The PDK used here is ASAP7 with modified .lib files: the timing, capacitance and power values were changed, while the .lef, .gds and wire RC files are unchanged. All results below are for the modified .lib, and differ from what the original PDK gives.

### src/rtl/spi_slave.sv
// SPI slave endpoint. The SPI pins are oversampled in the clk domain, so
// all four CPOL/CPHA modes are handled by edge detection on the synchronised
// sck. Received words are presented with a one-cycle rx_valid strobe, and
// the next transmit word is accepted through a single-entry tx buffer.
module spi_slave #(
  parameter int DATA_WIDTH  = 8,
  parameter int SYNC_STAGES = 2
) (
  input  logic                  clk,
  input  logic                  rst,
  input  logic                  cpol,
  input  logic                  cpha,
  input  logic                  sck,
  input  logic                  ss,
  input  logic                  mosi,
  output logic                  miso,
  input  logic [DATA_WIDTH-1:0] tx_data,
  input  logic                  tx_load,
  output logic                  tx_ready,
  output logic [DATA_WIDTH-1:0] rx_data,
  output logic                  rx_valid,
  output logic                  busy
);

  localparam int CW = (DATA_WIDTH > 2) ? $clog2(DATA_WIDTH) : 1;

  localparam logic [0:0] ST_IDLE   = 1'b0;
  localparam logic [0:0] ST_ACTIVE = 1'b1;

  localparam logic [CW-1:0] IDX_MSB  = CW'(DATA_WIDTH - 1);
  localparam logic [CW-1:0] IDX_PEN  = CW'(DATA_WIDTH - 2);
  localparam logic [CW-1:0] IDX_ZERO = CW'(0);
  localparam logic [CW-1:0] IDX_ONE  = CW'(1);

  // Synchroniser chains and the one-cycle-delayed copies used for edge detection
  logic [SYNC_STAGES-1:0] sck_sync_q;
  logic [SYNC_STAGES-1:0] ss_sync_q;
  logic [SYNC_STAGES-1:0] mosi_sync_q;
  logic                   sck_prev_q;
  logic                   ss_prev_q;

  logic sck_s;
  logic ss_s;
  logic mosi_s;

  // Protocol state
  logic [0:0]            state_q,    state_d;
  logic                  cpol_q,     cpol_d;
  logic                  cpha_q,     cpha_d;
  logic [DATA_WIDTH-1:0] tx_shift_q, tx_shift_d;
  logic [CW-1:0]         tx_idx_q,   tx_idx_d;
  logic [DATA_WIDTH-1:0] rx_shift_q, rx_shift_d;
  logic [CW-1:0]         bit_cnt_q,  bit_cnt_d;
  logic                  miso_q,     miso_d;
  logic [DATA_WIDTH-1:0] rx_data_q,  rx_data_d;
  logic                  rx_valid_q, rx_valid_d;
  logic [DATA_WIDTH-1:0] tx_buf_q,   tx_buf_d;
  logic                  tx_ready_q, tx_ready_d;

  // Edge events and helpers
  logic                  lead_s;
  logic                  trail_s;
  logic                  sample_s;
  logic                  drive_s;
  logic                  ss_fall_s;
  logic                  ss_rise_s;
  logic                  consume_s;
  logic [DATA_WIDTH-1:0] next_word_s;
  logic [DATA_WIDTH-1:0] rx_word_s;

  assign sck_s  = sck_sync_q[SYNC_STAGES-1];
  assign ss_s   = ss_sync_q[SYNC_STAGES-1];
  assign mosi_s = mosi_sync_q[SYNC_STAGES-1];

  // Bring the asynchronous SPI pins into the clk domain
  always_ff @(posedge clk or posedge rst) begin
    if (rst) begin
      sck_sync_q  <= {SYNC_STAGES{1'b0}};
      ss_sync_q   <= {SYNC_STAGES{1'b0}};
      mosi_sync_q <= {SYNC_STAGES{1'b0}};
      sck_prev_q  <= 1'b0;
      ss_prev_q   <= 1'b0;
    end else begin
      sck_sync_q  <= {sck_sync_q[SYNC_STAGES-2:0], sck};
      ss_sync_q   <= {ss_sync_q[SYNC_STAGES-2:0], ss};
      mosi_sync_q <= {mosi_sync_q[SYNC_STAGES-2:0], mosi};
      sck_prev_q  <= sck_s;
      ss_prev_q   <= ss_s;
    end
  end

  // Classify sck transitions relative to the idle level latched at ss fall
  always_comb begin
    lead_s    = (sck_prev_q == cpol_q) && (sck_s != cpol_q);
    trail_s   = (sck_prev_q != cpol_q) && (sck_s == cpol_q);
    sample_s  = cpha_q ? trail_s : lead_s;
    drive_s   = cpha_q ? lead_s  : trail_s;
    ss_fall_s = ss_prev_q & ~ss_s;
    ss_rise_s = ~ss_prev_q & ss_s;
    // An empty buffer at word start transmits all zeros
    next_word_s = tx_ready_q ? {DATA_WIDTH{1'b0}} : tx_buf_q;
    rx_word_s   = {rx_shift_q[DATA_WIDTH-2:0], mosi_s};
  end

  // Next-state logic for the transfer FSM, shifters and tx buffer
  always_comb begin
    state_d    = state_q;
    cpol_d     = cpol_q;
    cpha_d     = cpha_q;
    tx_shift_d = tx_shift_q;
    tx_idx_d   = tx_idx_q;
    rx_shift_d = rx_shift_q;
    bit_cnt_d  = bit_cnt_q;
    miso_d     = miso_q;
    rx_data_d  = rx_data_q;
    rx_valid_d = 1'b0;
    tx_buf_d   = tx_buf_q;
    tx_ready_d = tx_ready_q;
    consume_s  = 1'b0;

    case (state_q)
      ST_IDLE: begin
        miso_d = 1'b0;
        if (ss_fall_s) begin
          state_d    = ST_ACTIVE;
          cpol_d     = cpol;
          cpha_d     = cpha;
          tx_shift_d = next_word_s;
          consume_s  = 1'b1;
          bit_cnt_d  = IDX_ZERO;
          rx_shift_d = {DATA_WIDTH{1'b0}};
          if (cpha) begin
            tx_idx_d = IDX_MSB;
          end else begin
            // Leading edge samples, so the MSB must already be on the wire
            miso_d   = next_word_s[DATA_WIDTH-1];
            tx_idx_d = IDX_PEN;
          end
        end else begin
          state_d = ST_IDLE;
        end
      end

      ST_ACTIVE: begin
        if (ss_rise_s) begin
          // Abort: partial word dropped, consumed tx word is lost
          state_d    = ST_IDLE;
          miso_d     = 1'b0;
          bit_cnt_d  = IDX_ZERO;
          rx_shift_d = {DATA_WIDTH{1'b0}};
        end else begin
          if (drive_s) begin
            miso_d   = tx_shift_q[tx_idx_q];
            tx_idx_d = tx_idx_q - IDX_ONE;
          end else begin
            tx_idx_d = tx_idx_q;
          end
          if (sample_s) begin
            rx_shift_d = rx_word_s;
            if (bit_cnt_q == IDX_MSB) begin
              // Word complete; the next word starts with no gap
              rx_data_d  = rx_word_s;
              rx_valid_d = 1'b1;
              bit_cnt_d  = IDX_ZERO;
              tx_idx_d   = IDX_MSB;
              tx_shift_d = next_word_s;
              consume_s  = 1'b1;
            end else begin
              bit_cnt_d = bit_cnt_q + IDX_ONE;
            end
          end else begin
            bit_cnt_d = bit_cnt_q;
          end
        end
      end

      default: begin
        state_d = ST_IDLE;
        miso_d  = 1'b0;
      end
    endcase

    // A load in the same cycle as a word start lands after the start has
    // taken the (empty) buffer, so it is not lost
    if (tx_load && tx_ready_q) begin
      tx_buf_d   = tx_data;
      tx_ready_d = 1'b0;
    end else if (consume_s) begin
      tx_ready_d = 1'b1;
    end else begin
      tx_ready_d = tx_ready_q;
    end
  end

  // Register all protocol state
  always_ff @(posedge clk or posedge rst) begin
    if (rst) begin
      state_q    <= ST_IDLE;
      cpol_q     <= 1'b0;
      cpha_q     <= 1'b0;
      tx_shift_q <= {DATA_WIDTH{1'b0}};
      tx_idx_q   <= IDX_ZERO;
      rx_shift_q <= {DATA_WIDTH{1'b0}};
      bit_cnt_q  <= IDX_ZERO;
      miso_q     <= 1'b0;
      rx_data_q  <= {DATA_WIDTH{1'b0}};
      rx_valid_q <= 1'b0;
      tx_buf_q   <= {DATA_WIDTH{1'b0}};
      tx_ready_q <= 1'b1;
    end else begin
      state_q    <= state_d;
      cpol_q     <= cpol_d;
      cpha_q     <= cpha_d;
      tx_shift_q <= tx_shift_d;
      tx_idx_q   <= tx_idx_d;
      rx_shift_q <= rx_shift_d;
      bit_cnt_q  <= bit_cnt_d;
      miso_q     <= miso_d;
      rx_data_q  <= rx_data_d;
      rx_valid_q <= rx_valid_d;
      tx_buf_q   <= tx_buf_d;
      tx_ready_q <= tx_ready_d;
    end
  end

  assign miso     = miso_q;
  assign rx_data  = rx_data_q;
  assign rx_valid = rx_valid_q;
  assign tx_ready = tx_ready_q;
  assign busy     = (state_q == ST_ACTIVE);

endmodule

### config.mk
export PLATFORM = asap7
export DESIGN_NAME = spi_slave
export DESIGN_NICKNAME = d
export VERILOG_FILES = /design/src/rtl/spi_slave.sv
export SDC_FILE = /design/constraint.sdc
export NUM_CORES = 1
export LEC_CHECK = 0
export ABC_AREA = 1
export BC_NLDM_LIB_FILES = /design/modified/asap7sc7p5t_AO_RVT_FF_nldm_211120.lib /design/modified/asap7sc7p5t_INVBUF_RVT_FF_nldm_220122.lib /design/modified/asap7sc7p5t_OA_RVT_FF_nldm_211120.lib /design/modified/asap7sc7p5t_SIMPLE_RVT_FF_nldm_211120.lib /design/modified/asap7sc7p5t_SEQ_RVT_FF_nldm_220123.lib
export BUFFER_PORTS_ARGS = -buffer_cell BUFx2_ASAP7_75t_R
export CORE_MARGIN = 3
export CORE_UTILIZATION = 40
export CORNER = BC
export CTS_BUF_LIST = BUFx8_ASAP7_75t_R
export CTS_CLUSTER_DIAMETER = 10
export DETAILED_ROUTE_END_ITERATION = 6
export PLACE_DENSITY = 0.67
export SETUP_SLACK_MARGIN = 40.0
export SYNTH_ARGS = -nofsm -noshare
export SYNTH_HDL_FRONTEND = slang
export SYNTH_SLANG_ARGS = --single-unit
### constraint.sdc
# times in ps, capacitances in fF
create_clock -name clk -period 256 [get_ports clk]
set_input_delay 12.8 -clock clk [delete_from_list [all_inputs] [get_ports clk]]
set_output_delay 12.8 -clock clk [all_outputs]
set_load 2 [all_outputs]
### asap7_excerpts/config.mk
# From asap7/config.mk (excerpt)
# The design's config.mk overrides what is set with ?=.
export DONT_USE_CELLS          = *x1p*_ASAP7* *xp*_ASAP7*
export DONT_USE_CELLS          += SDF* ICG*
export PLACE_DENSITY ?= 0.60
export MIN_ROUTING_LAYER       ?= M2
export MIN_CLK_ROUTING_LAYER   ?= M4
export MAX_ROUTING_LAYER       ?= M7
### asap7_excerpts/tech.lef
# From asap7/lef/asap7_tech_1x_201209.lef (excerpt)
LAYER M2
  TYPE ROUTING ;
  DIRECTION HORIZONTAL ;
  WIDTH 0.018 ;
  PITCH 0.045 0.036 ;
END M2
LAYER M3
  TYPE ROUTING ;
  DIRECTION VERTICAL ;
  PITCH 0.036 ;
  WIDTH 0.018 ;
END M3
LAYER M4
  TYPE ROUTING ;
  DIRECTION HORIZONTAL ;
  PITCH 0.048 ;
  WIDTH 0.024 ;
END M4
LAYER M5
  TYPE ROUTING ;
  DIRECTION VERTICAL ;
  PITCH 0.048 ;
  WIDTH 0.024 ;
END M5
LAYER M6
  TYPE ROUTING ;
  DIRECTION HORIZONTAL ;
  PITCH 0.064 ;
  WIDTH 0.032 ;
END M6
LAYER M7
  TYPE ROUTING ;
  DIRECTION VERTICAL ;
  PITCH 0.064 ;
  WIDTH 0.032 ;
  TYPE ROUTING ;
  DIRECTION VERTICAL ;
END M7
# From asap7/lef/asap7sc7p5t_28_R_1x_220121a.lef (excerpt)
SITE asap7sc7p5t
  CLASS CORE ;
  SIZE 0.054 BY 0.270 ;
END asap7sc7p5t
### asap7_excerpts/setRC.tcl
# From asap7/setRC.tcl (excerpt)
# kohm/um and fF/um, for estimates until the routed wires are extracted.
set_layer_rc -layer M2 -resistance 4.62311E-02 -capacitance 1.84542E-01
set_layer_rc -layer M3 -resistance 3.63251E-02 -capacitance 1.53955E-01
set_layer_rc -layer M4 -resistance 2.03083E-02 -capacitance 1.89434E-01
set_layer_rc -layer M5 -resistance 1.93005E-02 -capacitance 1.71593E-01
set_layer_rc -layer M6 -resistance 1.18619E-02 -capacitance 1.76146E-01
set_layer_rc -layer M7 -resistance 1.25311E-02 -capacitance 1.47030E-01
set_wire_rc -signal -resistance 3.23151E-02 -capacitance 1.73323E-01
set_wire_rc -clock -resistance 5.13971E-02 -capacitance 1.44549E-01
### asap7_excerpts/modified/cells.lib
/* modified .lib: these are not the original PDK's values */
/* An excerpt, not the whole library; the values are the modified ones that the flow read. Cells:
   for some kinds of gate, the type with the most instances after synthesis of run 1. Some cells of
   the worst setup path after synthesis of run 1 are included. Delay tables are given for some arcs
   of that path, cut to the rows and columns near its slews and loads. Further tables are examples,
   with their first few index points only. Units and nominal conditions, the same in each file, are
   given once. Everything else is left out. */
/* /design/modified/asap7sc7p5t_AO_RVT_FF_nldm_211120.lib (modified) */
library (asap7sc7p5t_AO_RVT_FF_nldm_211120) {
  delay_model : table_lookup;
  capacitive_load_unit (1,ff);
  leakage_power_unit : "1pW";
  time_unit : "1ps";
  voltage_unit : "1V";
  nom_voltage : 0.77;
  lu_table_template (delay_template_7x7_x1) {
    variable_1 : input_net_transition;
    variable_2 : total_output_net_capacitance;
  }
  cell (AO21x1_ASAP7_75t_R) {
    area : 0.08748;
    leakage_power () {
      value : 54.9501;
    }
    pin (Y) {
      direction : output;
      function : "(A1 * A2) + (B)";
      timing () {
        related_pin : "A1";
        timing_sense : positive_unate;
        timing_type : combinational;
        cell_rise (delay_template_7x7_x1) {
          index_1 ("5, 10");
          index_2 ("0.72, 1.44");
          values ( \
            "16.1202, 19.094", \
            "17.268, 20.2467" \
          );
        }
      }
    }
    pin (A1) {
      direction : input;
      capacitance : 0.76261;
    }
    pin (A2) {
      direction : input;
      capacitance : 0.780033;
    }
    pin (B) {
      direction : input;
      capacitance : 0.780389;
    }
  }
}
/* /design/modified/asap7sc7p5t_INVBUF_RVT_FF_nldm_220122.lib (modified) */
library (asap7sc7p5t_INVBUF_RVT_FF_nldm_211120) {
  lu_table_template (delay_template_7x7_x1) {
    variable_1 : input_net_transition;
    variable_2 : total_output_net_capacitance;
  }
  power_lut_template (power_template_7x7_x1) {
    variable_1 : input_transition_time;
    variable_2 : total_output_net_capacitance;
  }
  cell (BUFx3_ASAP7_75t_R) {
    area : 0.08748;
    leakage_power () {
      value : 146.121;
    }
    pin (Y) {
      direction : output;
      function : "A";
      timing () {
        related_pin : "A";
        timing_sense : positive_unate;
        timing_type : combinational;
        cell_rise (delay_template_7x7_x1) {
          index_1 ("5, 10");
          index_2 ("1.44, 2.88");
          values ( \
            "14.3829, 16.4557", \
            "16.2785, 18.3242" \
          );
        }
      }
    }
    pin (A) {
      direction : input;
      capacitance : 0.859956;
    }
  }
  cell (INVx1_ASAP7_75t_R) {
    area : 0.04374;
    leakage_power () {
      value : 31.9639;
    }
    pin (Y) {
      direction : output;
      function : "!A";
      timing () {
        related_pin : "A";
        timing_sense : negative_unate;
        timing_type : combinational;
        cell_rise (delay_template_7x7_x1) {
          index_1 ("5, 10, 20, 40");
          index_2 ("5.76, 11.52, 23.04");
          values ( \
            "17.5739, 31.9304, 60.6193", \
            "19.1784, 33.506, 62.1121", \
            "22.494, 36.7761, 65.3155", \
            "29.0782, 43.5867, 72.2402" \
          );
        }
      }
      internal_power () {
        related_pin : "A";
        rise_power (power_template_7x7_x1) {
          index_1 ("5, 10");
          index_2 ("0.72, 1.44, 2.88");
          values ( \
            "0.226365, 0.233135, 0.23869", \
            "0.217951, 0.222025, 0.226149" \
          );
        }
      }
    }
    pin (A) {
      direction : input;
      capacitance : 0.847808;
    }
  }
  cell (INVx3_ASAP7_75t_R) {
    area : 0.0729;
    pin (Y) {
      direction : output;
      function : "!A";
      timing () {
        related_pin : "A";
        timing_sense : negative_unate;
        timing_type : combinational;
        cell_fall (delay_template_7x7_x1) {
          index_1 ("20, 40, 80, 160");
          index_2 ("1.44, 2.88, 5.76");
          values ( \
            "5.75576, 7.82518, 10.9909", \
            "7.14153, 9.85777, 14.1197", \
            "8.70365, 12.3273, 18.034", \
            "10.2046, 15.0435, 22.591" \
          );
        }
      }
    }
    pin (A) {
      direction : input;
      capacitance : 2.42972;
    }
  }
}
/* /design/modified/asap7sc7p5t_OA_RVT_FF_nldm_211120.lib (modified) */
library (asap7sc7p5t_OA_RVT_FF_nldm_211120) {
  lu_table_template (delay_template_7x7_x1) {
    variable_1 : input_net_transition;
    variable_2 : total_output_net_capacitance;
  }
  cell (OAI21x1_ASAP7_75t_R) {
    area : 0.11664;
    leakage_power () {
      value : 67.7652;
    }
    pin (Y) {
      direction : output;
      function : "(!A1 * !A2) + (!B)";
      timing () {
        related_pin : "A1";
        timing_sense : negative_unate;
        timing_type : combinational;
        cell_rise (delay_template_7x7_x1) {
          index_1 ("5, 10, 20");
          index_2 ("0.72, 1.44");
          values ( \
            "9.14892, 11.448", \
            "10.9554, 13.2185", \
            "13.9703, 16.7694" \
          );
        }
      }
    }
    pin (A1) {
      direction : input;
      capacitance : 1.31356;
    }
    pin (A2) {
      direction : input;
      capacitance : 1.14366;
    }
    pin (B) {
      direction : input;
      capacitance : 1.46162;
    }
  }
}
/* /design/modified/asap7sc7p5t_SIMPLE_RVT_FF_nldm_211120.lib (modified) */
library (asap7sc7p5t_SIMPLE_RVT_FF_nldm_250407) {
  lu_table_template (delay_template_7x7) {
    variable_1 : input_net_transition;
    variable_2 : total_output_net_capacitance;
  }
  power_lut_template (power_template_7x7) {
    variable_1 : input_transition_time;
    variable_2 : total_output_net_capacitance;
  }
  cell (AND3x1_ASAP7_75t_R) {
    area : 0.08748;
    cell_leakage_power : 68.3512;
    leakage_power () {
      value : 68.3512;
    }
    pin (Y) {
      direction : output;
      function : "(A * B * C)";
      timing () {
        related_pin : "A";
        timing_sense : positive_unate;
        timing_type : combinational;
        cell_rise (delay_template_7x7) {
          index_1 ("5, 10, 20");
          index_2 ("0.72, 1.44, 2.88");
          values ( \
            "15.0723, 17.522, 21.7049", \
            "16.2739, 18.7099, 22.8864", \
            "18.6558, 21.1046, 25.2942" \
          );
        }
      }
    }
    pin (A) {
      direction : input;
      capacitance : 0.718654;
    }
    pin (B) {
      direction : input;
      capacitance : 0.673692;
    }
    pin (C) {
      direction : input;
      capacitance : 0.709959;
    }
  }
  cell (NAND2x1_ASAP7_75t_R) {
    area : 0.08748;
    cell_leakage_power : 48.9253;
    leakage_power () {
      value : 48.9253;
    }
    pin (Y) {
      direction : output;
      function : "(!A) + (!B)";
      internal_power () {
        related_pin : "B";
        rise_power (power_template_7x7) {
          index_1 ("5, 10, 20");
          index_2 ("0.72, 1.44");
          values ( \
            "0.411797, 0.450228", \
            "0.375583, 0.408926", \
            "0.362781, 0.382727" \
          );
        }
      }
    }
    pin (A) {
      direction : input;
      capacitance : 0.949502;
    }
    pin (B) {
      direction : input;
      capacitance : 0.950884;
    }
  }
  cell (NAND3x1_ASAP7_75t_R) {
    area : 0.16038;
    pin (Y) {
      direction : output;
      function : "(!A) + (!B) + (!C)";
      timing () {
        related_pin : "B";
        timing_sense : negative_unate;
        timing_type : combinational;
        cell_rise (delay_template_7x7) {
          index_1 ("10, 20");
          index_2 ("1.44, 2.88");
          values ( \
            "10.0586, 13.1622", \
            "12.6396, 15.7672" \
          );
        }
      }
    }
    pin (A) {
      direction : input;
      capacitance : 1.2502;
    }
    pin (B) {
      direction : input;
      capacitance : 1.21612;
    }
    pin (C) {
      direction : input;
      capacitance : 1.1734;
    }
  }
  cell (NOR2x1_ASAP7_75t_R) {
    area : 0.08748;
    cell_leakage_power : 34.8634;
    leakage_power () {
      value : 34.8634;
    }
    pin (Y) {
      direction : output;
      function : "(!A * !B)";
      timing () {
        related_pin : "A";
        timing_sense : negative_unate;
        timing_type : combinational;
        cell_rise (delay_template_7x7) {
          index_1 ("5, 10, 20");
          index_2 ("0.72, 1.44, 2.88");
          values ( \
            "7.48223, 9.5654, 13.6398", \
            "8.8262, 10.9759, 15.0707", \
            "10.5577, 13.1207, 17.6706" \
          );
        }
      }
    }
    pin (A) {
      direction : input;
      capacitance : 1.34001;
    }
    pin (B) {
      direction : input;
      capacitance : 1.35815;
    }
  }
  cell (OR2x2_ASAP7_75t_R) {
    area : 0.08748;
    cell_leakage_power : 79.0313;
    leakage_power () {
      value : 79.0313;
    }
    pin (Y) {
      direction : output;
      function : "(A) + (B)";
      timing () {
        related_pin : "A";
        timing_sense : positive_unate;
        timing_type : combinational;
        cell_rise (delay_template_7x7) {
          index_1 ("5, 10, 20");
          index_2 ("1.44, 2.88");
          values ( \
            "19.9972, 23.2946", \
            "22.1822, 25.471", \
            "26.3003, 29.589" \
          );
        }
      }
    }
    pin (A) {
      direction : input;
      capacitance : 0.516707;
    }
    pin (B) {
      direction : input;
      capacitance : 0.514838;
    }
  }
  cell (TIEHIx1_ASAP7_75t_R) {
    area : 0.04374;
    cell_leakage_power : 0.648635;
    leakage_power () {
      value : 0.648635;
    }
    pin (H) {
      direction : output;
      function : "1";
    }
  }
  cell (XOR2x2_ASAP7_75t_R) {
    area : 0.16038;
    cell_leakage_power : 126.176;
    leakage_power () {
      value : 126.176;
    }
    pin (Y) {
      direction : output;
      function : "(A * !B) + (!A * B)";
      timing () {
        related_pin : "A";
        timing_sense : non_unate;
        timing_type : combinational;
        cell_rise (delay_template_7x7) {
          index_1 ("5, 10");
          index_2 ("1.44, 2.88");
          values ( \
            "27.461, 30.5343", \
            "29.2053, 32.2836" \
          );
        }
      }
    }
    pin (A) {
      direction : input;
      capacitance : 0.836494;
    }
    pin (B) {
      direction : input;
      capacitance : 0.908662;
    }
  }
}
/* /design/modified/asap7sc7p5t_SEQ_RVT_FF_nldm_220123.lib (modified) */
library (asap7sc7p5t_SEQ_RVT_FF_nldm_220123) {
  lu_table_template (delay_template_7x7) {
    variable_1 : input_net_transition;
    variable_2 : total_output_net_capacitance;
  }
  power_lut_template (passive_power_template_7x1) {
    variable_1 : input_transition_time;
  }
  cell (DFFASRHQNx1_ASAP7_75t_R) {
    area : 0.37908;
    leakage_power () {
      value : 135.376;
    }
    pin (QN) {
      direction : output;
      function : "IQN";
      timing () {
        related_pin : "CLK";
        timing_sense : non_unate;
        timing_type : rising_edge;
        cell_rise (delay_template_7x7) {
          index_1 ("5, 10");
          index_2 ("2.88, 5.76, 11.52");
          values ( \
            "54.1773, 65.5006, 84.7623", \
            "55.9651, 67.286, 86.591" \
          );
        }
      }
    }
    pin (CLK) {
      direction : input;
      capacitance : 0.422648;
      internal_power () {
        when : "(!D * !RESETN * !SETN * !QN)";
        rise_power (passive_power_template_7x1) {
          index_1 ("5, 10, 20");
          values ( \
            "0.351225, 0.346143, 0.341221" \
          );
        }
      }
    }
    pin (D) {
      direction : input;
      capacitance : 0.52368;
    }
    pin (RESETN) {
      direction : input;
      capacitance : 0.674444;
    }
    pin (SETN) {
      direction : input;
      capacitance : 0.978146;
    }
    ff (IQN,IQNN) {
      clear : "!SETN";
      clocked_on : "CLK";
      next_state : "!D";
      preset : "!RESETN";
    }
  }
}
Results with the modified .lib:
[Use of the excerpt's cells after synthesis of run 1]
Cells by type
  NAND2x1: count 73, total area 6.386 µm²
  DFFASRHQNx1: count 51, total area 19.333 µm²
  INVx1: count 49, total area 2.143 µm²
  NAND3x1: count 19, total area 3.047 µm²
  OAI21x1: count 17, total area 1.983 µm²
  AO21x1: count 7, total area 0.612 µm²
  OR2x2: count 3, total area 0.262 µm²
  XOR2x2: count 2, total area 0.321 µm²
  AND3x1: count 2, total area 0.175 µm²
  BUFx3: count 2, total area 0.175 µm²
  NOR2x1: count 1, total area 0.087 µm²
  INVx3: count 1, total area 0.073 µm²
  TIEHIx1: count 1, total area 0.044 µm²
  other types (8): count 30, total area 3.426 µm²
  all cells: count 258, total area 38.068 µm²

[Worst setup path after synthesis of run 1, arc by arc]
No wires, ideal clock.
Start of the path
  path kind: register -> register
  clock arrival at the launching flip-flop: 0.0 ps
Arc by arc
  DFFASRHQNx1: arc CLK->QN, edges rise->rise, input transition 0.0 ps, load 6.23 fF, arc delay 65.3 ps
  INVx3: arc A->Y, edges rise->fall, input transition 54.4 ps, load 4.49 fF, arc delay 13.4 ps
  NAND2x1: arc A->Y, edges fall->rise, input transition 17.3 ps, load 0.95 fF, arc delay 9.6 ps
  NAND2x1: arc B->Y, edges rise->fall, input transition 10.4 ps, load 2.35 fF, arc delay 7.8 ps
  NAND3x1: arc B->Y, edges fall->rise, input transition 11.1 ps, load 1.95 fF, arc delay 11.5 ps
  NAND2x2: arc B->Y, edges rise->fall, input transition 18.4 ps, load 4.05 fF, arc delay 8.8 ps
  NAND2x2: arc B->Y, edges fall->rise, input transition 11.6 ps, load 4.98 fF, arc delay 10.5 ps
  INVx2: arc A->Y, edges rise->fall, input transition 16.1 ps, load 1.96 fF, arc delay 7.0 ps
  NAND2x2: arc B->Y, edges fall->rise, input transition 8.2 ps, load 9.95 fF, arc delay 14.9 ps
  NAND2x2: arc B->Y, edges rise->fall, input transition 29.0 ps, load 4.07 fF, arc delay 10.1 ps
  INVx1: arc A->Y, edges fall->rise, input transition 13.3 ps, load 6.65 fF, arc delay 22.5 ps
  NAND2x1: arc B->Y, edges rise->fall, input transition 39.3 ps, load 0.92 fF, arc delay 7.7 ps
  NAND2x1: arc A->Y, edges fall->rise, input transition 10.4 ps, load 0.52 fF, arc delay 7.0 ps
At the end point
  data arrival time: 196.1 ps
  data required time: 238.8 ps
  slack: 42.7 ps

Results with the modified .lib:
==> results of run 1 <==
==> cell usage after synthesis <==
| master | n | share of area [%] |
|---|---|---|
| DFFASRHQNx1 | 51 | 51 |
| INVx3 | 1 | 0.19 |
| NAND2x1 | 73 | 17 |
| OR2x2 | 3 | 0.69 |
| XOR2x2 | 2 | 0.84 |
| INVx2 | 6 | 0.92 |
| OA21x2 | 9 | 2.4 |
| AO21x1 | 7 | 1.6 |
| OR4x1 | 1 | 0.27 |
| BUFx4f | 1 | 0.31 |
| BUFx3 | 2 | 0.46 |
| OAI21x1 | 17 | 5.2 |
| OAI22x1 | 7 | 2.7 |
| TIEHIx1 | 1 | 0.11 |
| INVx1 | 49 | 5.6 |
| AND3x1 | 2 | 0.46 |
| NOR2x1 | 1 | 0.23 |
| NAND3x1 | 19 | 8.0 |
| NAND2x2 | 4 | 1.5 |
| BUFx2 | 1 | 0.19 |
| BUFx12f | 1 | 0.69 |
==> worst max-delay path, stage by stage (launching register included) <==
cell and delay, ps:
DFFASRHQNx1 71, INVx3 14, NAND2x1 9, NAND2x1 9, NAND3x1 12, NAND2x2 9
NAND2x2 12, INVx2 7, NAND2x2 11, BUFx12f 23, NAND2x1 9, OAI21x1 7
==> state kept, by name, summed over array words and instances, names as in the netlist <==
signal / count
rx_valid: 1
mosi_sync_q: 2
ss_prev_q: 1
tx_idx_q: 3
rx_shift_q: 7
cpol_q: 1
cpha_q: 1
tx_ready: 1
tx_buf_q: 8
miso: 1
rx_data: 8
ss_sync_q: 2
sck_sync_q: 2
sck_prev_q: 1
bit_cnt_q: 3
busy: 1
tx_shift_q: 8
==> cell families (layout without fill, tap and decap cells) <==
kind of cell,after synthesis,count (layout)
AND/OR/NAND/NOR,103,104
other,1,51
XOR/XNOR,2,2
buffers and inverters,61,127
AO/OA/AOI/OAI,40,40
flip-flops,51,51
==> layer usage <==
| metal | global-route usage (%) | up-vias | part of all wire, % |
|---|---|---|---|
| M1 | - | 963 | - |
| M2 | 6.58 | 1283 | 39 |
| M5 | 1.29 | 0 | 4.2 |
| M4 | 1.46 | 18 | 8.8 |
| M3 | 6.07 | 71 | 48 |
| M6 | 0 | 0 | 0 |
| M7 | 0 | - | 0 |
==> through the flow <==
step	cell area (µm²)	hold WS [ps]	std cells
finish	47.8	-0.135	445
floorplan	40.3	1.13	308
global route	47.8	1.20	445
CTS	47.4	0.341	441
global placement	43.9	14.8	403
detailed placement	43.9	14.9	403
==> path summary, 6_finish.rpt <==
check / end / slack, ps / depth (start not counted)
max: rx_data[2] / 41 / 11
min: tx_ready / -0.1 / 4
max reg2reg: rx_data[2] / 41 / 11
min reg2reg: mosi_sync_q[1] / 35 / 1
max in group asynchronous: cpol_q / 164 / 5
min in group asynchronous: mosi_sync_q[0] / 9 / 4
==> final cells by class <==
class	count	area (µm²)	area share [%]
Sequential cell	51	19.3	40.4
Multi-Input combinational cell	146	15.6	32.6
Timing Repair Buffer	63	4.87	10.2
Inverter	56	2.60	5.43
Tie cell	51	2.23	4.66
Tap cell	70	2.04	4.27
Clock buffer	6	1.05	2.20
Clock inverter	2	0.117	0.244
==> where the power goes <==
group / switching (mW) / internal [mW]
clock network: 0.0921 / 0.149
logic: 0.208 / 0.236
registers: 0.0689 / 0.359
total: 0.369 / 0.745
==> what timing repair did <==
action | in CTS | in global routing
gates resized for setup | 4 | 1
pin swaps | 1 | 2
hold buffers | 29 | 0
hold endpoints to repair | 27 | 0
endpoints found under the setup margin | 22 | 24
setup buffers | 1 | 3
gates cloned | 0 | 1
==> impl_metrics.json, run 1 <==
{
  "status": "complete, but fails checks",
  "violations": "negative hold slack",
  "num_rows": 35,
  "post_synth_fa_ha_maj_area_fraction_pct": 0,
  "fin_hold_ws_ps": -0.135,
  "setup_total_negative_slack_ps": 0,
  "cts-root-buf": "BUFx8",
  "finish.utilization_pct": 52.1,
  "cp_data_required_time_ps": 288,
  "grt_usage_pct": 3.15,
  "ys_seq_area_share_pct": 50.8,
  "wl_per_cell_um": 1.40,
  "setup_violations": 0,
  "yosysWarnings": 1,
  "fin_crit_ps": 215,
  "n_fill_cell": 521,
  "clock.fmax_mhz": 4650,
  "yosys.area_share.simple_pct": 28.0,
  "grt_max_degree": 40,
  "worstHoldStart": "tx_load",
  "p_leak_nw": 18.4,
  "finalWirelength_um": 623,
  "critPathArrivalTime_ps": 247,
  "path_clk_slew_ps": 16,
  "dp_slack_ps": 27.6,
  "grt_first_pass_wirelength_mm": 1.04,
  "numCtsBuffers": 5,
  "netlist_area_um2": 38.1,
  "start_kind": "register",
  "io_pins": 28,
  "slew_violations": 0,
  "peakVddDrop_mv": 7.36,
  "ant_nets": 0,
  "setup_ws_ps": 41.0,
  "syn_to_final_growth_pct": 25.6,
  "nNetsFinal": 390,
  "vias": 2335,
  "drc": 0,
  "ys_seq_elements": 51,
  "core_um2": 91.9,
  "drt_first_iter_violations": 27,
  "start_util_pct": 41.4,
  "die_h_um": 15.8,
  "synth_xor_area_share_pct": 0.843,
  "htree_levels": 2,
  "power_density_nw_per_um2": 23300,
  "die_area_um2": 248,
  "clock_latency_ps": 47,
  "skew_ps": 2.39,
  "overflow": 0,
  "cts_sinks": 51,
  "critPathLaunch": "cpol_q",
  "dp_hpwl_um": 461,
  "min_path_type": "in -> reg",
  "layout_common_cells": "74 x NAND2x1, 56 x BUFx2, 51 x DFFASRHQNx1, 51 x TIEHIx1, 49 x INVx1",
  "cap_violations": 0,
  "synth_comb_area_leader": "simple AND/OR/NAND/NOR gates",
  "via_per_inst": 5.25,
  "wl_m2_um": 240,
  "gp_congestion": 0.515,
  "critPathKind": "reg -> reg",
  "worstMarginPinSlew_ps": 94.2,
  "ys_types": 21,
  "grt_pass1_vias": 2243,
  "critPathCaptureType": "register",
  "relSlewSlack_pct": 70.6,
  "m3_length_um": 299,
  "cts_tree": "done",
  "mostFrequentLayoutCell": "NAND2x1",
  "cts_buffer_depth": 2,
  "io_buffers": 27,
  "antenna_cells": 0,
  "drt_first_pass_iters": 3,
  "r2r_start": "cpol_q",
  "final_layout_size_suffix_gt1_share_pct": 25.6,
  "dr_wl_m4_um": 55,
  "grt_setup_unrepaired": "yes",
  "die_w_um": 15.8,
  "synth_compound_area_share_pct": 11.9,
  "hold_viol": 1,
  "cp_max_fo": 17,
  "synth_area_per_cell_um2": 0.148,
  "synthCells": 258,
  "p_total_mw": 1.11,
  "fin_crit_sh_pct": 84.0
}
Note: power is estimated with default switching activity, not from simulation.
==> run 2, diff against run 1 <==
--- a/config.mk
+++ b/config.mk
@@ -14,7 +14,7 @@
 export CTS_BUF_LIST = BUFx8_ASAP7_75t_R
 export CTS_CLUSTER_DIAMETER = 10
 export DETAILED_ROUTE_END_ITERATION = 6
-export PLACE_DENSITY = 0.67
+export PLACE_DENSITY = 0.7
 export SETUP_SLACK_MARGIN = 40.0
 export SYNTH_ARGS = -nofsm -noshare
 export SYNTH_HDL_FRONTEND = slang
==> constraint.sdc (replaced) <==
# times in ps, capacitances in fF
create_clock -name clk -period 178 [get_ports clk]
set_input_delay 8.9 -clock clk [delete_from_list [all_inputs] [get_ports clk]]
set_output_delay 8.9 -clock clk [all_outputs]
set_load 2 [all_outputs]
Results with the modified .lib:
==> run 2 against run 1 <==
- clock-buffer cell count is 1 lower
- wire length is 7.5% higher
- maximum frequency is 0.78% higher
- flip-flop and latch count stayed put
- first-iteration DRC count is 100% higher
- clock skew is 0.11 ps higher
- power is 58% higher
- cell area is 9.3% higher
- the flow finishes with violations (negative setup slack)
- sequential power is 40% higher
- largest cell class unchanged
==> impl_metrics.json, run 2 (same netlist as run 1, synthesis figures left out) <==
{
  "status": "complete, but fails checks",
  "violations": "negative setup slack",
  "core_um2": 91.9,
  "nNetsFinal": 434,
  "drt_first_iter_violations": 54,
  "critPathArrivalTime_ps": 246,
  "dp_hpwl_um": 489,
  "cts_buffer_depth": 2,
  "setup_violations": 32,
  "start_util_pct": 41.4,
  "overflow": 0,
  "peakVddDrop_mv": 9.59,
  "drc": 0,
  "ant_nets": 0,
  "setup_total_negative_slack_ps": -924,
  "grt_setup_unrepaired": "yes",
  "die_h_um": 15.8,
  "critPathKind": "reg -> reg",
  "num_rows": 35,
  "path_buf_inv": 3,
  "htree_levels": 2,
  "finalNonFillerCells": 487,
  "cts_tree": "done",
  "die_area_um2": 248,
  "cp_max_fo": 6,
  "mostFrequentLayoutCell": "NAND2x1",
  "gp_congestion": 0.521,
  "cap_violations": 0,
  "cp_top_family": "simple AND/OR/NAND/NOR gates",
  "antenna_cells": 0,
  "vias": 2550,
  "grt_pass1_vias": 2454,
  "hold_viol": 0,
  "io_pins": 28,
  "grt_first_pass_wirelength_mm": 1.10,
  "grt_max_degree": 23,
  "die_w_um": 15.8,
  "io_buffers": 27,
  "layout_common_cells": "69 x NAND2x1, 51 x DFFASRHQNx1, 51 x TIEHIx1, 50 x BUFx3, 49 x BUFx2",
  "path_clk_slew_ps": 15,
  "fin_crit_sh_pct": 120,
  "drt_first_pass_iters": 2,
  "final_layout_size_suffix_gt1_share_pct": 35.7,
  "p_leak_nw": 22.9,
  "dp_cells": 426,
  "via_per_inst": 5.24,
  "min_path_type": "in -> reg",
  "cts_sinks": 51,
  "grt_usage_pct": 3.34,
  "syn_to_final_growth_pct": 37.3,
  "fin_crit_ps": 213,
  "clock_latency_ps": 47,
  "finalWirelength_um": 670,
  "crit_top_cell": "NAND2x2",
  "worstMarginPinSlew_ps": 62.4,
  "slowest_stage": "DFFASRHQNx1",
  "setup_ws_ps": -35.3,
  "numCtsBuffers": 5,
  "cp_slowest_stage_delay_ps": 71,
  "slew_violations": 0,
  "cts-root-buf": "BUFx8",
  "critPathCaptureType": "register",
  "power_density_nw_per_um2": 33800,
  "cp_data_required_time_ps": 210,
  "clock.fmax_mhz": 4690,
  "finish.utilization_pct": 56.9,
  "relSlewSlack_pct": 80.5,
  "wl_per_cell_um": 1.38,
  "skew_ps": 2.50,
  "start_kind": "register",
  "cp_cell_sequence": "INVx3, NAND2x1, NAND2x1, NAND3x1, NAND2x2, NAND2x2, INVx2, NAND2x2, NAND2x2, BUFx6f, NAND3x1, NAND2x1"
}
## run 2: cell types whose count changed in the layout (fill, tap and decap cells not counted), moves of 2 or more
| cell | delta |
|---|---|
| NAND2x2 | +6 |
| NAND2x1 | -5 |
| INVx1 | -5 |
| BUFx2 | -7 |
| INVx2 | +2 |
| BUFx3 | +44 |
| BUFx6f | +7 |
## run 2: layout make-up
| class | instances | area, µm² |
|---|---|---|
| Tap cell | 70 | 2.04 |
| Clock buffer | 5 | 0.875 |
| Multi-Input combinational cell | 147 | 16.0 |
| Sequential cell | 51 | 19.3 |
| Timing Repair Buffer | 106 | 8.97 |
| Inverter | 56 | 2.70 |
| Fill cell | 479 | 39.6 |
| Tie cell | 51 | 2.23 |
| Clock inverter | 1 | 0.0729 |
## run 2: metrics by stage
| stage | hold WS [ps] | instance area, µm² | worst slack [ps] | total power [mW] |
|---|---|---|---|---|
| 5_1_grt | 4.52 | 52.3 | -43.3 | 1.82 |
| 3_5_place_dp | 11.1 | 46.2 | -35.5 | 1.33 |
| 2_1_floorplan | -2.77 | 40.6 | -33.9 | 1.21 |
| 6_report | 3.60 | 52.3 | -35.3 | 1.76 |
| 3_3_place_gp | 11.0 | 46.2 | -31.7 | 1.32 |
| 4_1_cts | 3.25 | 50.7 | -35.4 | 1.69 |
## run 2: path summary, 6_finish.rpt
kind	endpoint	startpoint	cells after the start	slack, ps
worst max-delay path	tx_shift_q[0]	cpol_q	12	-35
worst min-delay path	cpol_q	cpol	4	4
worst max register to register	tx_shift_q[0]	cpol_q	12	-35
worst min register to register	mosi_sync_q[1]	mosi_sync_q[0]	1	37
max in group asynchronous	rx_shift_q[6]	rst	6	104
min in group asynchronous	tx_buf_q[0]	rst	5	14
## run 2: power by group
| part | internal, mW | switching [mW] |
|---|---|---|
| combinational | 0.493 | 0.368 |
| clock | 0.179 | 0.126 |
| sequential | 0.517 | 0.0827 |
## run 2: layer usage
layer / global-route usage [%] / routed length [µm] / vias up / part of all wire [%]
M3: 6.75 / 330 / 110 / 49
M7: 0 / 0 / - / 0
M4: 1.63 / 70 / 20 / 10
M5: 1.14 / 22 / 0 / 3.3
M2: 6.72 / 246 / 1370 / 37
M6: 0 / 0 / 0 / 0
M1: - / - / 1050 / -
## run 2: repair_timing
action,4_1_cts,5_1_grt
resized for setup,14,12
setup buffers,7,13
hold buffers,33,0
setup endpoints to repair,48,54
pin swaps,9,8
hold endpoints to repair,24,0
cloned,1,1
## run 2: tightest hold or removal path, delay by kind of cell
| kind | cells | cell delay [ps] |
|---|---|---|
| simple gates | 1 | 11 |
| buf+inv | 2 | 29 |
| compound gates | 1 | 16 |
==> run 3, diff against run 2 <==
--- a/config.mk
+++ b/config.mk
@@ -5,7 +5,6 @@
 export SDC_FILE = /design/constraint.sdc
 export NUM_CORES = 1
 export LEC_CHECK = 0
-export ABC_AREA = 1
 export BC_NLDM_LIB_FILES = /design/modified/asap7sc7p5t_AO_RVT_FF_nldm_211120.lib /design/modified/asap7sc7p5t_INVBUF_RVT_FF_nldm_220122.lib /design/modified/asap7sc7p5t_OA_RVT_FF_nldm_211120.lib /design/modified/asap7sc7p5t_SIMPLE_RVT_FF_nldm_211120.lib /design/modified/asap7sc7p5t_SEQ_RVT_FF_nldm_220123.lib
 export BUFFER_PORTS_ARGS = -buffer_cell BUFx2_ASAP7_75t_R
 export CORE_MARGIN = 3
Results with the modified .lib:
==> run 3 against run 2 <==
- the flow still finishes with violations (negative setup slack)
- wire length is 6.1% lower
- register-to-register slack worse by 38 ps
- global-route usage rose by 0.15 points
- sequential power grew 9.2%
- die area shrank 7.8%
- maximum frequency decreased by 15%
- non-clock buffer count fell by 4
- flip-flop and latch count is the same
==> impl_metrics.json, run 3 <==
{
  "drc": 0,
  "synthCells": 199,
  "vias": 2307,
  "yosysTopAreaCell": "DFFASRHQNx1",
  "grt_first_pass_wirelength_mm": 1.06,
  "power_density_nw_per_um2": 35900,
  "htree_levels": 2,
  "relSlewSlack_pct": 73.4,
  "start_util_pct": 42.6,
  "wl_per_cell_um": 1.50,
  "rr_worst_depth": 6,
  "setup_ws_ps": -73.3,
  "dp_hpwl_um": 475,
  "synthArstFlopShare_pct": 100,
  "crit_top_cell": "AO32x1",
  "n_fill_cell": 393,
  "die_w_um": 15.1,
  "core_um2": 78.4,
  "violations": "negative setup slack",
  "r2r_start": "cpha_q",
  "critPathArrivalTime_ps": 294,
  "antenna_cells": 0,
  "clock.fmax_mhz": 3980,
  "reg2reg_to": "bit_cnt_q[1]",
  "p_leak_nw": 23.3,
  "numCtsBuffers": 5,
  "syn_to_final_growth_pct": 43.5,
  "cts_sinks": 51,
  "slew_violations": 0,
  "start_kind": "register",
  "synth_most_common_cell": "DFFASRHQNx1",
  "path_buf_inv": 1,
  "critPathCaptureType": "register",
  "io_buffers": 27,
  "peakVddDrop_mv": 10.1,
  "status": "complete, but fails checks",
  "multiInputGateArea_um2": 12.8,
  "worstHoldPathCells": 4,
  "skew_ps": 3.65,
  "die_h_um": 15.1,
  "ant_nets": 0,
  "cp_max_fo": 3,
  "dp_cells": 362,
  "grt_setup_unrepaired": "yes",
  "cts_buffer_depth": 2,
  "finalNonFillerCells": 418,
  "drt_first_iter_violations": 56,
  "worstHoldStart": "tx_load",
  "slowest_stage": "DFFASRHQNx1",
  "finish.utilization_pct": 61.1,
  "nNetsFinal": 369,
  "finalWirelength_um": 629,
  "critPathKind": "reg -> reg",
  "grt_max_degree": 26,
  "clock_latency_ps": 49,
  "yosysWarnings": 1,
  "overflow": 0,
  "grt_pass1_vias": 2261,
  "grt_usage_pct": 3.49,
  "num_rows": 32,
  "final_layout_size_suffix_gt1_share_pct": 43.8,
  "ys_seq_area_share_pct": 58.0,
  "cp_data_required_time_ps": 220,
  "hold_viol": 0,
  "synth_area_per_cell_um2": 0.168,
  "layout_common_cells": "51 x DFFASRHQNx1, 51 x TIEHIx1, 47 x BUFx2, 41 x BUFx3, 25 x INVx1",
  "cts_tree": "done",
  "hold_end": "tx_ready",
  "netlist_area_um2": 33.4,
  "die_area_um2": 229,
  "setup_violations": 34,
  "synthTopCellsByCount": "51 x DFFASRHQNx1, 27 x INVx1, 16 x OAI22x1, 15 x NAND2x1",
  "synthTopCellsByArea": "DFFASRHQNx1 58%, OAI22x1 7.0%, AOI21x1 4.5%",
  "ys_seq_elements": 51,
  "fin_crit_sh_pct": 141,
  "via_per_inst": 5.52,
  "worstMarginPinSlew_ps": 85.3,
  "gp_congestion": 0.528,
  "fin_crit_ps": 251,
  "regToRegSetupSlack_ps": -73,
  "cap_violations": 0,
  "min_path_type": "in -> reg",
  "ys_types": 30,
  "synthFlopType": "DFFASRHQNx1",
  "yosys.area.top_type_share_pct": 58.0,
  "area.sequential_um2": 19.3,
  "path_clk_slew_ps": 18,
  "drt_first_pass_iters": 4,
  "cp_slowest_stage_delay_ps": 61,
  "cp_top_family": "compound AO/OA/AOI/OAI gates",
  "cp_cell_sequence": "XOR2x2, OR3x2, BUFx3, AO32x1, AO21x1, AO32x1",
  "io_pins": 28,
  "cts-root-buf": "BUFx8"
}
run 3: cell count changes in the layout (fill, tap and decap cells not counted), sizes merged, moves of 8 or more:
cell and change:
OR3 +8, AOI21 +13, NAND3 -19, OAI21 -15, OAI22 +9, NAND2 -62, AND2 +11, INV -24
run 3: cell type report:
cell class / instances / share of cell area (%)
tap: 64 / 3.90
timing repair inverter: 1 / 0.183
tie: 51 / 4.66
timing repair buffer: 102 / 18.9
clock inverter: 3 / 0.457
inverter: 29 / 2.89
multi-input combinational: 112 / 26.8
sequential: 51 / 40.4
clock buffer: 5 / 1.83
run 3: cell families (layout without fill, tap and decap cells):
group	count (synthesis)	in the layout	synth area share (%)
buf+inv	36	140	5.90
other cells	1	51	0.131
xor+xnor	2	2	1.01
flops	51	51	58.0
compound gates	62	62	22.3
simple gates	47	48	12.7
run 3: power by group:
group | internal [mW] | switching [mW]
logic | 0.481 | 0.258
registers | 0.548 | 0.107
clock network | 0.186 | 0.140
run 3: repair_timing:
| action | in CTS | in global routing |
|---|---|---|
| resized for setup | 29 | 3 |
| pin swaps | 10 | 5 |
| hold buffers | 31 | 0 |
| cloned | 3 | 0 |
| endpoints found under the hold margin | 28 | 0 |
| endpoints found under the setup margin | 46 | 54 |
| setup buffers | 9 | 5 |
run 3: metrics by stage:
stage | setup TNS [ps] | setup WS, ps | hold WS [ps] | cell area [µm²] | power [mW]
after floorplan | -1645 | -65.8 | -2.77 | 35.9 | 1.15
after global placement | -1731 | -64.6 | 11.0 | 41.9 | 1.29
after detailed placement | -1824 | -68.2 | 11.0 | 41.9 | 1.29
after CTS | -1854 | -71.3 | 4.08 | 47.2 | 1.69
after global routing | -2065 | -78.4 | 3.45 | 47.9 | 1.77
final | -1896 | -73.3 | 2.89 | 47.9 | 1.72
run 3: how the worst max path moves through the flow:
stage | cells after the start | slack, ps | end | from
2_1_floorplan | 6 | -66 | tx_shift_q[0] | cpha_q
5_1_grt | 6 | -78 | bit_cnt_q[1] | cpha_q
3_3_place_gp | 6 | -65 | bit_cnt_q[1] | cpha_q
3_5_place_dp | 5 | -68 | tx_shift_q[6] | cpol_q
4_1_cts | 6 | -71 | bit_cnt_q[1] | cpol_q
6_report | 6 | -73 | bit_cnt_q[1] | cpha_q
run 3: tightest hold or removal path, stage by stage:
cell     delay (ps)
BUFx2            12
BUFx2            20
NAND2x2           9
OA21x2           15
run 3: per-layer routing:
| metal | track usage [%] | vias up | routed length [µm] | part of all wire [%] |
|---|---|---|---|---|
| M2 | 7.20 | 1283 | 225 | 36 |
| M3 | 6.81 | 88 | 316 | 50 |
| M1 | - | 924 | - | - |
| M7 | 0 | - | 0 | 0 |
| M5 | 0.750 | 0 | 12 | 1.9 |
| M6 | 0 | 0 | 0 | 0 |
| M4 | 2.21 | 12 | 75 | 12 |
